**config.mk**
```make
export PLATFORM = ihp-sg13g2
export DESIGN_NAME = uart_tx_fifo_flat
export DESIGN_NICKNAME = d
export VERILOG_FILES = /design/src/rtl/uart_tx_fifo_if.sv /design/src/rtl/uart_tx_fifo.sv /design/src/flat_wrapper.sv
export SDC_FILE = /design/constraint.sdc
export NUM_CORES = 1
export LEC_CHECK = 0
export CORE_MARGIN = 20
export CORE_UTILIZATION = 55
export CTS_CLUSTER_DIAMETER = 100
export DETAILED_ROUTE_END_ITERATION = 10
export DONT_BUFFER_PORTS = 1
export HOLD_SLACK_MARGIN = 0.02
export PLACE_DENSITY_LB_ADDON = 0.08
export SLEW_MARGIN = 0
export SYNTH_ARGS = -nofsm -noshare
export SYNTH_HDL_FRONTEND = slang
export SYNTH_SLANG_ARGS = --single-unit
```
**constraint.sdc**
```tcl
create_clock -name clk -period 1.3 [get_ports clk]
set_clock_uncertainty 0.05 [all_clocks]
set_input_delay 0.065 -clock clk [delete_from_list [all_inputs] [get_ports clk]]
set_output_delay 0.065 -clock clk [all_outputs]
set_load 0.02 [all_outputs]
```
**src/rtl/uart_tx_fifo_if.sv**
```systemverilog
// uart_tx_fifo_if
//   Host-side bundle for the FIFO-buffered UART transmitter.
//   Signals:
//     wr_en       host -> tx   push din into the FIFO this cycle
//     din[7:0]    host -> tx   byte to transmit
//     tx          tx -> host   serial line, idle high
//     tx_busy     tx -> host   a frame is on the line
//     fifo_full   tx -> host   FIFO holds DEPTH entries
//     fifo_empty  tx -> host   FIFO holds no entries
//     fifo_count  tx -> host   entries currently stored
//   Modports: master = host logic, slave = the transmitter.
interface uart_tx_fifo_if #(
  parameter int DEPTH = 16
);
  localparam int CW = $clog2(DEPTH) + 1;

  logic          wr_en;
  logic [7:0]    din;
  logic          tx;
  logic          tx_busy;
  logic          fifo_full;
  logic          fifo_empty;
  logic [CW-1:0] fifo_count;

  modport master (
    output wr_en, din,
    input  tx, tx_busy, fifo_full, fifo_empty, fifo_count
  );

  modport slave (
    input  wr_en, din,
    output tx, tx_busy, fifo_full, fifo_empty, fifo_count
  );
endinterface

```
**src/rtl/uart_tx_fifo.sv**
```systemverilog
// uart_tx_fifo
//   FIFO-buffered 8N1 UART transmitter, LSB first. Host bytes are queued in
//   an internal DEPTH-entry FIFO and serialised one frame at a time.
//   Ports:
//     clk   system clock, rising edge
//     rst   synchronous active-high reset
//     bus   uart_tx_fifo_if.slave (wr_en, din, tx, tx_busy, fifo_full,
//           fifo_empty, fifo_count)
//   Parameters: CLK_FREQ (Hz), BAUD_RATE (bit/s), DEPTH (power of 2, >= 2).
module uart_tx_fifo #(
  parameter int CLK_FREQ  = 50000000,
  parameter int BAUD_RATE = 9600,
  parameter int DEPTH     = 16
) (
  input  logic          clk,
  input  logic          rst,
  uart_tx_fifo_if.slave bus
);

  localparam int BAUD_TICK = CLK_FREQ / BAUD_RATE;
  localparam int CNT_W     = (BAUD_TICK > 1) ? $clog2(BAUD_TICK) : 1;
  localparam int PTR_W     = $clog2(DEPTH);
  localparam int CW        = PTR_W + 1;

  localparam logic [CNT_W-1:0] BAUD_LAST = CNT_W'(BAUD_TICK - 1);
  localparam logic [CW-1:0]    COUNT_MAX = CW'(DEPTH);

  typedef enum logic [1:0] {
    IDLE  = 2'd0,
    START = 2'd1,
    DATA  = 2'd2,
    STOP  = 2'd3
  } state_t;

  // ---------------------------------------------------------------- FIFO
  logic [7:0]       mem [DEPTH];
  logic [PTR_W-1:0] wr_ptr_reg;
  logic [PTR_W-1:0] rd_ptr_reg;
  logic [CW-1:0]    count_reg;
  logic [CW-1:0]    count_next;
  logic             full_reg;
  logic             empty_reg;
  logic             push;
  logic             pop;

  // ----------------------------------------------------------------- FSM
  state_t           state_reg;
  logic [CNT_W-1:0] baud_cnt_reg;
  logic [2:0]       bit_idx_reg;
  logic [7:0]       shift_reg;
  logic             tx_reg;
  logic             busy_reg;
  logic             bit_end;

  // The registered full flag gates writes, so a write while full is lost
  // even if the FSM frees a slot in the same cycle.
  assign push    = bus.wr_en & ~full_reg;
  // The FSM pops exactly when it leaves IDLE with data available.
  assign pop     = (state_reg == IDLE) & ~empty_reg;
  assign bit_end = (baud_cnt_reg == BAUD_LAST);

  always_comb begin
    count_next = count_reg;
    unique case ({push, pop})
      2'b10:   count_next = count_reg + CW'(1);
      2'b01:   count_next = count_reg - CW'(1);
      default: count_next = count_reg;
    endcase
  end

  // Storage has no reset: discarding contents is done by the pointers.
  always_ff @(posedge clk) begin
    if (push) begin
      mem[wr_ptr_reg] <= bus.din;
    end
  end

  always_ff @(posedge clk) begin
    if (rst) begin
      wr_ptr_reg <= '0;
      rd_ptr_reg <= '0;
      count_reg  <= '0;
      full_reg   <= 1'b0;
      empty_reg  <= 1'b1;
    end else begin
      // Pointers are PTR_W wide, so DEPTH being a power of 2 gives the wrap.
      if (push) begin
        wr_ptr_reg <= wr_ptr_reg + PTR_W'(1);
      end
      if (pop) begin
        rd_ptr_reg <= rd_ptr_reg + PTR_W'(1);
      end
      count_reg <= count_next;
      full_reg  <= (count_next == COUNT_MAX);
      empty_reg <= (count_next == '0);
    end
  end

  // Line level follows the state held during the previous cycle, so tx
  // lags the state register by one clock: pop at n+1, start bit at n+2.
  always_ff @(posedge clk) begin
    if (rst) begin
      state_reg    <= IDLE;
      baud_cnt_reg <= '0;
      bit_idx_reg  <= '0;
      shift_reg    <= '0;
      tx_reg       <= 1'b1;
      busy_reg     <= 1'b0;
    end else begin
      unique case (state_reg)
        START:   tx_reg <= 1'b0;
        DATA:    tx_reg <= shift_reg[0];
        default: tx_reg <= 1'b1;
      endcase

      unique case (state_reg)
        IDLE: begin
          baud_cnt_reg <= '0;
          if (!empty_reg) begin
            // Registered read of the FIFO head; the byte leaves the FIFO
            // here, before its start bit goes out.
            shift_reg   <= mem[rd_ptr_reg];
            bit_idx_reg <= '0;
            busy_reg    <= 1'b1;
            state_reg   <= START;
          end
        end

        START: begin
          if (bit_end) begin
            baud_cnt_reg <= '0;
            state_reg    <= DATA;
          end else begin
            baud_cnt_reg <= baud_cnt_reg + CNT_W'(1);
          end
        end

        DATA: begin
          if (bit_end) begin
            baud_cnt_reg <= '0;
            shift_reg    <= {1'b0, shift_reg[7:1]};
            bit_idx_reg  <= bit_idx_reg + 3'd1;
            if (bit_idx_reg == 3'd7) begin
              state_reg <= STOP;
            end
          end else begin
            baud_cnt_reg <= baud_cnt_reg + CNT_W'(1);
          end
        end

        STOP: begin
          if (bit_end) begin
            baud_cnt_reg <= '0;
            busy_reg     <= 1'b0;
            state_reg    <= IDLE;
          end else begin
            baud_cnt_reg <= baud_cnt_reg + CNT_W'(1);
          end
        end

        default: begin
          state_reg <= IDLE;
        end
      endcase
    end
  end

  assign bus.tx         = tx_reg;
  assign bus.tx_busy    = busy_reg;
  assign bus.fifo_full  = full_reg;
  assign bus.fifo_empty = empty_reg;
  assign bus.fifo_count = count_reg;

endmodule

```
**src/flat_wrapper.sv**
```systemverilog
// flat-port wrapper written by rule: the top's interface ports become plain ports
module uart_tx_fifo_flat 
#(
  parameter int CLK_FREQ  = 50000000,
  parameter int BAUD_RATE = 9600,
  parameter int DEPTH     = 16
)
  (clk, rst, bus_wr_en, bus_din, bus_tx, bus_tx_busy, bus_fifo_full, bus_fifo_empty, bus_fifo_count);
  uart_tx_fifo_if #(.DEPTH(DEPTH)) bus_i ();
  input  logic clk;
  input  logic rst;
  input wire logic [$bits(bus_i.wr_en)-1:0] bus_wr_en;
  input wire logic [$bits(bus_i.din)-1:0] bus_din;
  output wire logic [$bits(bus_i.tx)-1:0] bus_tx;
  output wire logic [$bits(bus_i.tx_busy)-1:0] bus_tx_busy;
  output wire logic [$bits(bus_i.fifo_full)-1:0] bus_fifo_full;
  output wire logic [$bits(bus_i.fifo_empty)-1:0] bus_fifo_empty;
  output wire logic [$bits(bus_i.fifo_count)-1:0] bus_fifo_count;
  assign bus_i.wr_en = bus_wr_en;
  assign bus_i.din = bus_din;
  assign bus_tx = bus_i.tx;
  assign bus_tx_busy = bus_i.tx_busy;
  assign bus_fifo_full = bus_i.fifo_full;
  assign bus_fifo_empty = bus_i.fifo_empty;
  assign bus_fifo_count = bus_i.fifo_count;
  uart_tx_fifo #(.CLK_FREQ(CLK_FREQ), .BAUD_RATE(BAUD_RATE), .DEPTH(DEPTH)) u_core (.clk(clk), .rst(rst), .bus(bus_i));
endmodule
```
# Word level (Yosys, flattened, before mapping)
# Memory sizes are Yosys's and may differ from the RTL's. A register that Yosys moved wholly into a read port is not among the register bits.
# Index checks and enable logic that the tools add are counted.
totals:
  register_bits: 43
  elab_cells: 66
  ramBits: 128
  in_bits: 11
  n_memories: 1
  output_inout_bits: 9
op_classes:
  reduce_logical: 8
  n_addsub: 6
  n_mux: 23
  n_bitwise: 4
  n_eq_ne: 13
memory_table:
  columns: ["memory", "depth", "word_bits", "read_ports", "rd_ports_with_merged_regs", "write_ports", "line", "text"]
  rows:
  - ["u_core.mem", 16, 8, 1, 1, 1, "uart_tx_fifo.sv:36", "logic [7:0] mem [DEPTH];"]
op_table:
  columns: ["cell", "n"]
  rows:
  - ["13-bit case mux with 2 select lines", 1]
  - ["8-bit two-way mux", 2]
  - ["8-bit case mux with 2 select lines", 1]
  - ["13-bit by 1-bit adder with 13-bit output (second input constant)", 1]
  - ["13-bit equality test (second input constant)", 1]
  - ["13-bit two-way mux", 1]
  - ["2-bit two-way mux", 5]
  - ["5-bit case mux with 2 select lines", 1]
  - ["4-bit by 1-bit adder with 4-bit output (second input constant)", 2]
  - ["4-bit two-way mux", 2]
  - ["2-bit by 1-bit inequality test with 1-bit output (second input constant)", 4]
  - ["2-bit case mux with 4 select lines", 1]
  - ["2-bit equality test (second input constant)", 3]
  - ["3-bit two-way mux", 2]
  - ["3-bit case mux with 2 select lines", 1]
  - ["3-bit AND reduction", 2]
  - ["5-bit by 1-bit adder with 5-bit output (second input constant)", 1]
  - ["5-bit equality test (second input constant)", 1]
  - ["5-bit logical NOT", 1]
  - ["5-bit AND reduction", 1]
  - ["5-bit by 1-bit subtractor with 5-bit output (second input constant)", 1]
  - ["2-bit by 1-bit equality test with 1-bit output (second input constant)", 2]
  - ["1-bit two-way mux", 4]
  - ["1-bit case mux with 2 select lines", 2]
  - ["other kinds (8)", 11]

# Logic depth before layout (Yosys ltp)
# Gate-level depths: netlist (run 1).
logic_depth:
  ltp_word: 5
  mapped_depth: 8
  mapped_depth_nobuf: 5

# Least setup slack after synthesis (run 1)
# Ideal clock, no wire load.
synth_path:
  kind: "register to register"
  start: "reg (tool-made name)"
  end: "reg u_core.shift_reg[2]"
  slack_ns: 0.132
  stages_incl_launch_ff: 8
  path_buffers: 3
  arrival_time_ns: 0.995
  setup_time_ns: 0.122
  required_time_ns: 1.128
  period_less_slack_ns: 1.168
  path_cell_list: "dfrbpq_1 -> buf_1 -> buf_4 -> buf_2 -> mux2_1 -> mux4_1 -> a22oi_1 -> o21ai_1"
synth_lines:
  columns: ["element", "line", "text"]
  rows:
  - ["to (signal assigned)", "uart_tx_fifo.sv:122", "shift_reg <= mem[rd_ptr_reg];"]
  - ["to (signal assigned)", "uart_tx_fifo.sv:141", "shift_reg <= {1'b0, shift_reg[7:1]};"]
  - ["to (decl)", "uart_tx_fifo.sv:50", "logic [7:0] shift_reg;"]

==> impl_metrics.env, run 1 <==
export IMPL_status="finished, violations left"
export IMPL_violations="hold timing, fanout limit"
export IMPL_dr_pass1_iters=4
export IMPL_wl_metal2_um=14300
export IMPL_fp_dieH_um=207
export IMPL_finish_instance_area_mm2=0.0189
export IMPL_finalCritPeriodShare_pct=97.8
export IMPL_drc=0
export IMPL_max_vdd_ir_drop_mv=16.7
export IMPL_syn_area_mm2=0.0153
export IMPL_power_per_cell_area_mw_per_mm2=860
export IMPL_power_leakage_nw=649
export IMPL_hpwlAfterDp_um=18400
export IMPL_syn_inst=692
export IMPL_drv_fanout=1
export IMPL_post_drt_via_cell_ratio=5.75
export IMPL_ys_types=31
export IMPL_area_growth_syn_to_layout_pct=23.9
export IMPL_cp_data_arrival_time_ps=1470
export IMPL_clk_pin_slew_ps=30
export IMPL_dp_slack_ps=-33.1
export IMPL_stdcell_count=976
export IMPL_worstHoldPathCells=1
export IMPL_nNetsFinal=974
export IMPL_worst_pin_slew_ps=295
export IMPL_globalRouteOverflowTotal=0
export IMPL_relSlewSlack_pct=88.2
export IMPL_cts_root_buf="buf_8"
export IMPL_dp_cells=870
export IMPL_min_path_type="in -> reg"
export IMPL_synth_commonest_cells="mux2_1 (187), dfrbpq_1 (175), nor2_1 (86), buf_1 (27), buf_2 (26)"
export IMPL_setup_ws_ps=28.8
export IMPL_reg2reg_depth=7
export IMPL_synthFlopType="dfrbpq_1"
export IMPL_slew_viol_final=0
export IMPL_ys_ff_latch=175
export IMPL_hold_violations=25
export IMPL_clkSinkCount=175
export IMPL_dr_wl_metal3_um=11900
export IMPL_yosysTopAreaCell="dfrbpq_1"
export IMPL_fp_dieW_um=207
export IMPL_yosysMostFrequentCell="mux2_1"
export IMPL_grt_pass1_wl_um=41300
export IMPL_cts_buffer_depth=3
export IMPL_synth_top_area_share_pct=56.2
export IMPL_cts_max_level=5
export IMPL_dieArea_mm2=0.0427
export IMPL_synth_area_leaders="dfrbpq_1 (56%), mux2_1 (22%), nor2_1 (4.1%)"
export IMPL_cts_made_buffers=49
export IMPL_yosysWarningCount=1
export IMPL_core_area_mm2=0.0270
export IMPL_worstSetupStartpointType="flop"
export IMPL_grt_usage_pct=8.57
export IMPL_antenna_left=0
export IMPL_finalSetupViolations=0
export IMPL_diodes=0
export IMPL_wl_um=27000
export IMPL_nFillCells=1145
export IMPL_cts_hold_buf=20
export IMPL_fmax_ghz=0.787
export IMPL_gp_congestion=0.462
export IMPL_io_buffers=0
export IMPL_cts_tree="built"
export IMPL_whs_ps=-301
export IMPL_synth_avg_cell_area_um2=22.0
export IMPL_drive_gt1_share_pct=9.94
export IMPL_n_tap_cell=0
export IMPL_cp_required_ps=1500
export IMPL_drt_iter0_drc=205
export IMPL_crit_path_end_kind="flop"
export IMPL_wire_per_inst_um=27.7
export IMPL_period_needed_ps=1270
export IMPL_ys_seq_area_share_pct=56.2
export IMPL_clk_latency_ps=370
export IMPL_criticalPathCategory="reg -> reg"
export IMPL_largest_reg_flops=128
export IMPL_grt_max_degree=33
export IMPL_finish_utilization_pct=70.0
export IMPL_num_rows=43
export IMPL_cp_max_fo=6
export IMPL_maxCapViolCount=0
export IMPL_post_dp_cell_area_mm2=0.0168
export IMPL_metal4WireLength_um=808
export IMPL_vias=5609
export IMPL_grt_pass1_vias=5933
export IMPL_initial_utilization_pct=56.5
export IMPL_antenna_found_initial=0
export IMPL_io_pins=20
==> worst max-delay path: stages (launching register included) <==
cell and delay (ps):
dfrbpq_1 230, buf_2 140, nand2b_1 60, buf_2 120, nor2_1 60, nor4_1 290, a22oi_1 150, o21ai_1 50
==> layer usage <==
metal   vias to the layer above  track usage [%]  part of all wire [%]
Metal5                        -                0                     0
Metal4                        0           0.0421                   3.0
Metal1                     2929                -                     -
Metal2                     2592             21.6                    53
Metal3                       88             13.6                    44
==> placed cells by master (no fill, tap or decap), types with 2 or more instances in the layout <==
cell type,n
nand2b_1,10
inv_1,31
buf_2,11
dfrbpq_2,2
and3_1,4
nand2b_2,2
nor4_1,13
dfrbpq_1,173
nor4_2,2
tiehi,175
buf_4,5
a22oi_1,9
dlygate4sd3_1,20
and4_1,2
mux2_1,187
nand3_1,9
mux4_1,9
a221oi_1,2
buf_1,53
nand2_1,17
xnor2_1,10
and2_1,4
a21oi_1,5
nand3b_1,2
nor3_2,3
buf_8,52
nor2b_1,7
nand4_1,10
nor3_1,11
nor2_1,86
xor2_1,15
buf_16,16
o21ai_1,14
==> worst paths after layout <==
kind,start,end,slack [ps]
worst max-delay path,flop,u_core.shift_reg[2],30
worst min-delay path,rst,u_core.bit_idx_reg[0],-300
worst max register to register,flop,u_core.shift_reg[2],30
worst min register to register,u_core.shift_reg[7],u_core.shift_reg[7],250
==> through the flow <==
| step | TNS [ps] | power, W |
|---|---|---|
| after floorplan | 0 | 0.0101 |
| after global placement | -52.5 | 0.0106 |
| after detailed placement | -60.1 | 0.0107 |
| after CTS | 0 | 0.0162 |
| after global routing | -45.2 | 0.0168 |
| final | 0 | 0.0163 |
==> kinds of logic after synthesis <==
kind of cell    after synthesis  synth area share (%)
flops                       175                  56.2
mux                         196                  24.5
buf+inv                      78                  4.26
other cells                   1                0.0476
simple gates                187                  10.7
compound gates               30                  1.96
xor+xnor                     25                  2.38
==> final cells by class <==
class                   count  area, um2  area share [%]
repair buffers            108       1330            7.04
tie cells                 175       1270            6.72
clock buffers              49       1500            7.96
flip-flops and latches    175       8580            45.4
inverters                  16       87.1           0.461
multi-input cells         438       6050            32.0
clock inverters            15       81.6           0.432
==> power breakdown <==
group          total (W)  internal, W  switching [W]
Sequential       0.00864      0.00827       0.000372
Combinational    0.00219      0.00118        0.00100
Clock            0.00542      0.00368        0.00174
Total             0.0163       0.0131        0.00312
==> timing repair <==
item | CTS | global route
pin swaps | 2 | 5
gates resized for setup | 3 | 12
endpoints found under the setup margin | 10 | 24
setup buffers | 0 | 6
endpoints found under the hold margin | 167 | 25
Power figures use the tool's default switching activity.
==> run 2, diff against run 1 <==
--- a/config.mk
+++ b/config.mk
@@ -5,11 +5,11 @@
 export SDC_FILE = /design/constraint.sdc
 export NUM_CORES = 1
 export LEC_CHECK = 0
+export BUFFER_PORTS_ARGS = -buffer_cell sg13g2_buf_1
 export CORE_MARGIN = 20
 export CORE_UTILIZATION = 55
 export CTS_CLUSTER_DIAMETER = 100
 export DETAILED_ROUTE_END_ITERATION = 10
-export DONT_BUFFER_PORTS = 1
 export HOLD_SLACK_MARGIN = 0.02
 export PLACE_DENSITY_LB_ADDON = 0.08
 export SLEW_MARGIN = 0
==> run 2 against run 1 <==
  * The flow finishes with violations (fanout limit)
  * Combinational power is 5% higher
  * Hold slack better by 520 ps
  * Sequential power is 0.8% lower
  * Clock power hardly changed
  * Die area stayed put
  * Sequential share of layout area is 0.58 points lower
  * Cell area is 1.3% higher
  * Fmax is 1.9% higher
  * Core utilization is 0.91 points higher
  * Via count is 1.4% higher
  * Critical path type unchanged
  * Largest cell class unchanged
  * Highest routed layer is now Metal5
==> impl_metrics.env, run 2 (synthesized netlist as in run 1, its figures left out) <==
export IMPL_grt_usage_pct=8.62
export IMPL_seq_power_share_pct=52.5
export IMPL_multi_input_area_mm2=0.00614
export IMPL_fp_dieH_um=207
export IMPL_min_path_type="in -> reg"
export IMPL_cts_tree="built"
export IMPL_antenna_found_initial=0
export IMPL_worstSetupStartpointType="flop"
export IMPL_grt_pass1_vias=5942
export IMPL_fp_dieW_um=207
export IMPL_core_area_mm2=0.0270
export IMPL_finish_utilization_pct=70.9
export IMPL_p_int_w=0.0132
export IMPL_initial_utilization_pct=56.5
export IMPL_cts_buffer_depth=3
export IMPL_cp_required_ps=1500
export IMPL_criticalPathCategory="reg -> reg"
export IMPL_grt_max_degree=17
export IMPL_drt_iter0_drc=233
export IMPL_drv_fanout=1
export IMPL_io_buffers=19
export IMPL_num_rows=43
export IMPL_clk_pin_slew_ps=30
export IMPL_hold_violations=0
export IMPL_cp_max_fo=8
export IMPL_cts_max_level=5
export IMPL_max_vdd_ir_drop_mv=19.7
export IMPL_finalSetupViolations=0
export IMPL_final_cell_mix="mux2_1 (187), tiehi (175), dfrbpq_1 (173)"
export IMPL_power_share_combinational_pct=14.1
export IMPL_fin_tns_setup_ps=0
export IMPL_n_tap_cell=0
export IMPL_worst_pin_slew_ps=260
export IMPL_dr_pass1_iters=4
export IMPL_hpwlAfterDp_um=19500
export IMPL_clockPowerShare_pct=33.4
export IMPL_grt_pass1_wl_um=41400
export IMPL_violations="fanout limit"
export IMPL_layout_commonest_cell="mux2_1"
export IMPL_cp_data_arrival_time_ps=1440
export IMPL_status="finished, violations left"
export IMPL_cts_root_buf="buf_8"
export IMPL_relSlewSlack_pct=89.6
export IMPL_rsz0062_at_grt="no"
export IMPL_dp_cells=918
export IMPL_power_per_cell_area_mw_per_mm2=852
export IMPL_dieArea_mm2=0.0427
export IMPL_slew_viol_final=0
export IMPL_wire_per_inst_um=26.9
export IMPL_largest_reg_flops=128
export IMPL_gp_congestion=0.459
export IMPL_power_leakage_nw=631
export IMPL_vias=5686
export IMPL_drive_gt1_share_pct=11.7
export IMPL_period_needed_ps=1250
export IMPL_cts_made_buffers=49
export IMPL_register_area_mm2=0.00858
export IMPL_post_drt_via_cell_ratio=5.68
export IMPL_nNetsFinal=999
export IMPL_area_growth_syn_to_layout_pct=25.5
export IMPL_maxCapViolCount=0
export IMPL_wl_um=27000
export IMPL_stdcell_count=1001
export IMPL_fmax_ghz=0.801
export IMPL_drc=0
export IMPL_power_switching_w=0.00316
export IMPL_nFillCells=1155
export IMPL_crit_path_end_kind="flop"
export IMPL_diodes=0
export IMPL_finalCritPeriodShare_pct=96.0
export IMPL_p_sw_share_pct=19.4
export IMPL_clk_latency_ps=380
export IMPL_globalRouteOverflowTotal=0
export IMPL_clkSinkCount=175
export IMPL_io_pins=20
export IMPL_antenna_left=0
## run 2: power by group through the flow
stage                     Combinational [W]  Clock, W  Sequential [W]
after detailed placement            0.00218         0         0.00864
after CTS                           0.00223   0.00548         0.00858
after global routing                0.00251   0.00573         0.00863
after floorplan                     0.00154         0         0.00857
final                               0.00230   0.00545         0.00857
after global placement              0.00215         0         0.00861
## run 2: worst max-delay path, stage by stage (launching register included)
cell and delay [ps]:
dfrbpq_2 250, buf_8 120, buf_8 70, buf_8 90
mux4_1 220, inv_1 60, a221oi_1 80, a22oi_1 120
o21ai_1 60
## run 2: per-layer routing
layer | wire length (um) | vias to the layer above | track usage, %
Metal1 | - | 2985 | -
Metal2 | 15000 | 2599 | 22.2
Metal3 | 11300 | 100 | 13.1
Metal4 | 712 | 2 | 0.305
Metal5 | 1 | - | 0
## run 2: path summary, 6_finish.rpt
check	cells after the start	to	slack, ps	start
max	8	u_core.shift_reg[3]	50	flop
min	3	u_core.mem[3][5]	220	bus_din[5]
max reg2reg	8	u_core.shift_reg[3]	50	flop
min reg2reg	1	u_core.mem[11][3]	260	u_core.mem[11][3]
## run 2: through the flow
stage                     setup slack [ps]  cell area [um2]  total power [W]  hold slack (ps)
after global placement                -126            17100           0.0108              230
after detailed placement              -125            17100           0.0108              227
final                                 52.0            19100           0.0163              223
after global routing                  2.52            19100           0.0169              215
after floorplan                        132            16500           0.0101              140
after CTS                             14.0            18900           0.0163              200
## run 2: cell type report
type	count	area share (%)
Multi-Input combinational cell	438	32.0
Inverter	16	0.455
Clock buffer	49	7.85
Tie cell	175	6.63
Sequential cell	175	44.8
Timing Repair Buffer	133	7.80
Clock inverter	15	0.426
## run 2: timing repair
item,CTS,global route
pin swaps,2,4
setup buffers,1,8
gates resized for setup,5,22
endpoints found under the hold margin,50,0
hold buffers,10,0
endpoints found under the setup margin,76,19
==> run 3, diff against run 2 <==
--- a/config.mk
+++ b/config.mk
@@ -5,6 +5,7 @@
 export SDC_FILE = /design/constraint.sdc
 export NUM_CORES = 1
 export LEC_CHECK = 0
+export ABC_AREA = 1
 export BUFFER_PORTS_ARGS = -buffer_cell sg13g2_buf_1
 export CORE_MARGIN = 20
 export CORE_UTILIZATION = 55
==> run 3 against run 2 <==
  * The run ends with fanout limit, setup timing unresolved
  * Cell area is 3.0% higher
  * Final cell count is 33% higher
  * Largest power group unchanged
  * Non-clock buffer count is 52 higher
==> impl_metrics.env, run 3 <==
export IMPL_core_area_mm2=0.0271
export IMPL_initial_utilization_pct=56.6
export IMPL_clockPowerShare_pct=34.5
export IMPL_ys_types=27
export IMPL_dieArea_mm2=0.0428
export IMPL_clkSinkCount=175
export IMPL_cts_buffer_depth=3
export IMPL_crit_top_cell="nand2_2"
export IMPL_hpwlAfterDp_um=21400
export IMPL_worst_pin_slew_ps=341
export IMPL_globalRouteOverflowTotal=0
export IMPL_cts_made_buffers=49
export IMPL_dp_cells=1223
export IMPL_post_drt_via_cell_ratio=5.42
export IMPL_crit_path_max_incr_delay_ps=190
export IMPL_yosysMostFrequentCell="dfrbpq_1"
export IMPL_post_dp_cell_area_mm2=0.0173
export IMPL_cp_data_arrival_time_ps=1510
export IMPL_gp_congestion=0.459
export IMPL_power_share_combinational_pct=13.4
export IMPL_finalSetupViolations=1
export IMPL_reg2reg_depth=13
export IMPL_drv_fanout=1
export IMPL_io_pins=20
export IMPL_cp_max_fo=4
export IMPL_syn_area_mm2=0.0153
export IMPL_grt_max_degree=17
export IMPL_finalCritPeriodShare_pct=100
export IMPL_cp_cell_sequence="nand2_2 > nor2b_2 > nand2_2 > nor2b_2 > nand2_2 > nor2b_2 > nand2_2 > nor3_2 > nand2_2 > nor2_2 > nand2_2 > nand2_2 > nor2_2"
export IMPL_grt_pass1_vias=7164
export IMPL_antenna_left=0
export IMPL_finish_instance_area_mm2=0.0197
export IMPL_synth_commonest_cells="dfrbpq_1 (175), nand2_1 (155), o21ai_1 (153), nand3_1 (106), nand2b_1 (84)"
export IMPL_yosysTopAreaCell="dfrbpq_1"
export IMPL_period_needed_ps=1300
export IMPL_p_int_w=0.0126
export IMPL_drive_gt1_share_pct=13.8
export IMPL_cp_required_ps=1510
export IMPL_synth_top_area_share_pct=56.0
export IMPL_finish_utilization_pct=72.9
export IMPL_stdcell_count=1327
export IMPL_power_leakage_nw=585
export IMPL_worstHoldPathCells=4
export IMPL_max_vdd_ir_drop_mv=12.4
export IMPL_whs_ps=192
export IMPL_status="finished, violations left"
export IMPL_fp_dieW_um=207
export IMPL_yosysWarningCount=1
export IMPL_vias=7192
export IMPL_relSlewSlack_pct=86.4
export IMPL_critPathSlowestCell="dfrbpq_2"
export IMPL_power_per_cell_area_mw_per_mm2=804
export IMPL_crit_path_end_kind="flop"
export IMPL_fmax_ghz=0.769
export IMPL_nNetsFinal=1325
export IMPL_clk_pin_slew_ps=30
export IMPL_synthFlopType="dfrbpq_1"
export IMPL_cts_max_level=5
export IMPL_rsz0062_at_grt="yes"
export IMPL_io_buffers=19
export IMPL_hold_violations=0
export IMPL_ys_ff_latch=175
export IMPL_syn_inst=972
export IMPL_area_growth_syn_to_layout_pct=28.8
export IMPL_drt_iter0_drc=322
export IMPL_grt_usage_pct=9.20
export IMPL_antenna_found_initial=0
export IMPL_n_tap_cell=0
export IMPL_final_cell_mix="tiehi (175), dfrbpq_1 (166), o21ai_1 (153)"
export IMPL_min_path_type="in -> reg"
export IMPL_power_switching_w=0.00326
export IMPL_slew_viol_final=0
export IMPL_wl_um=29800
export IMPL_cts_root_buf="buf_8"
export IMPL_criticalPathCategory="reg -> reg"
export IMPL_clk_latency_ps=370
export IMPL_wire_per_inst_um=22.4
export IMPL_synth_area_leaders="dfrbpq_1 (56%), o21ai_1 (9.1%), nand2_1 (7.3%)"
export IMPL_seq_power_share_pct=52.0
export IMPL_drc=0
export IMPL_setup_ws_ps=-0.814
export IMPL_cts_tree="built"
export IMPL_p_sw_share_pct=20.6
export IMPL_grt_pass1_wl_um=45000
export IMPL_fp_dieH_um=207
export IMPL_worstSetupStartpointType="flop"
export IMPL_num_rows=43
export IMPL_layout_commonest_cell="tiehi"
export IMPL_largest_reg_flops=128
export IMPL_violations="fanout limit, setup timing"
export IMPL_dr_pass1_iters=4
export IMPL_ys_seq_area_share_pct=56.0
export IMPL_diodes=0
export IMPL_maxCapViolCount=0
export IMPL_synth_avg_cell_area_um2=15.8
==> run 3: final timing paths <==
| kind | start | to | slack, ps |
|---|---|---|---|
| min | bus_din[1] | u_core.mem[15][1] | 190 |
| max reg2reg | u_core.baud_cnt_reg[0] | u_core.baud_cnt_reg[12] | -0.8 |
| min reg2reg | u_core.mem[2][6] | u_core.mem[2][6] | 230 |
| max | u_core.baud_cnt_reg[0] | u_core.baud_cnt_reg[12] | -0.8 |
==> run 3: cells by family after synthesis <==
group                     Yosys count  synth area share, %
other                               1               0.0474
buffers and inverters             136                 6.24
AOI/OAI and AO/OA                 212                 12.9
and+or+nand+nor                   444                 24.5
DFF                               175                 56.0
xor gates and xnor gates            4                0.379
==> run 3: critical path: cells and delay by family, from the launching register on <==
kind	cells	cell delay, ps
simple gates	13	960
flops	1	190
==> run 3: per-stage QoR <==
stage | setup TNS, ps | total power [W] | worst slack, ps
after CTS | 0 | 0.0157 | 2.48
after global placement | -66.1 | 0.0101 | -26.5
after floorplan | 0 | 0.00950 | 114
after detailed placement | -1220 | 0.0102 | -197
final | -0.814 | 0.0159 | -0.814
after global routing | -942 | 0.0164 | -100
==> run 3: area by class of cell <==
type / count / area [um2]
clock buffer: 49 / 1500
fill: 1229 / 7350
multi-input combinational: 660 / 5900
timing repair buffer: 185 / 1990
clock inverter: 15 / 81.6
sequential: 175 / 8590
inverter: 68 / 390
tie: 175 / 1270
==> run 3: repair_timing <==
action,CTS,global route
pin swaps,7,44
hold buffers,10,0
endpoints found under the hold margin,24,0
setup endpoints to repair,12,66
setup buffers,4,26
gates resized for setup,11,69
==> run 3: per-layer routing <==
metal	wire [um]	track usage [%]	part of all wire [%]	vias up
Metal1	-	-	-	3859
Metal2	15100	21.6	51	3153
Metal3	13600	15.8	46	175
Metal4	987	0	3.3	5
Metal5	21	0	0.071	-
==> run 3: power groups by stage <==
stage | clock [W] | sequential (W) | combinational, W
after floorplan | 0 | 0.00827 | 0.00123
after detailed placement | 0 | 0.00830 | 0.00190
after CTS | 0.00552 | 0.00824 | 0.00196
after global placement | 0 | 0.00829 | 0.00186
after global routing | 0.00576 | 0.00830 | 0.00238
final | 0.00547 | 0.00825 | 0.00213
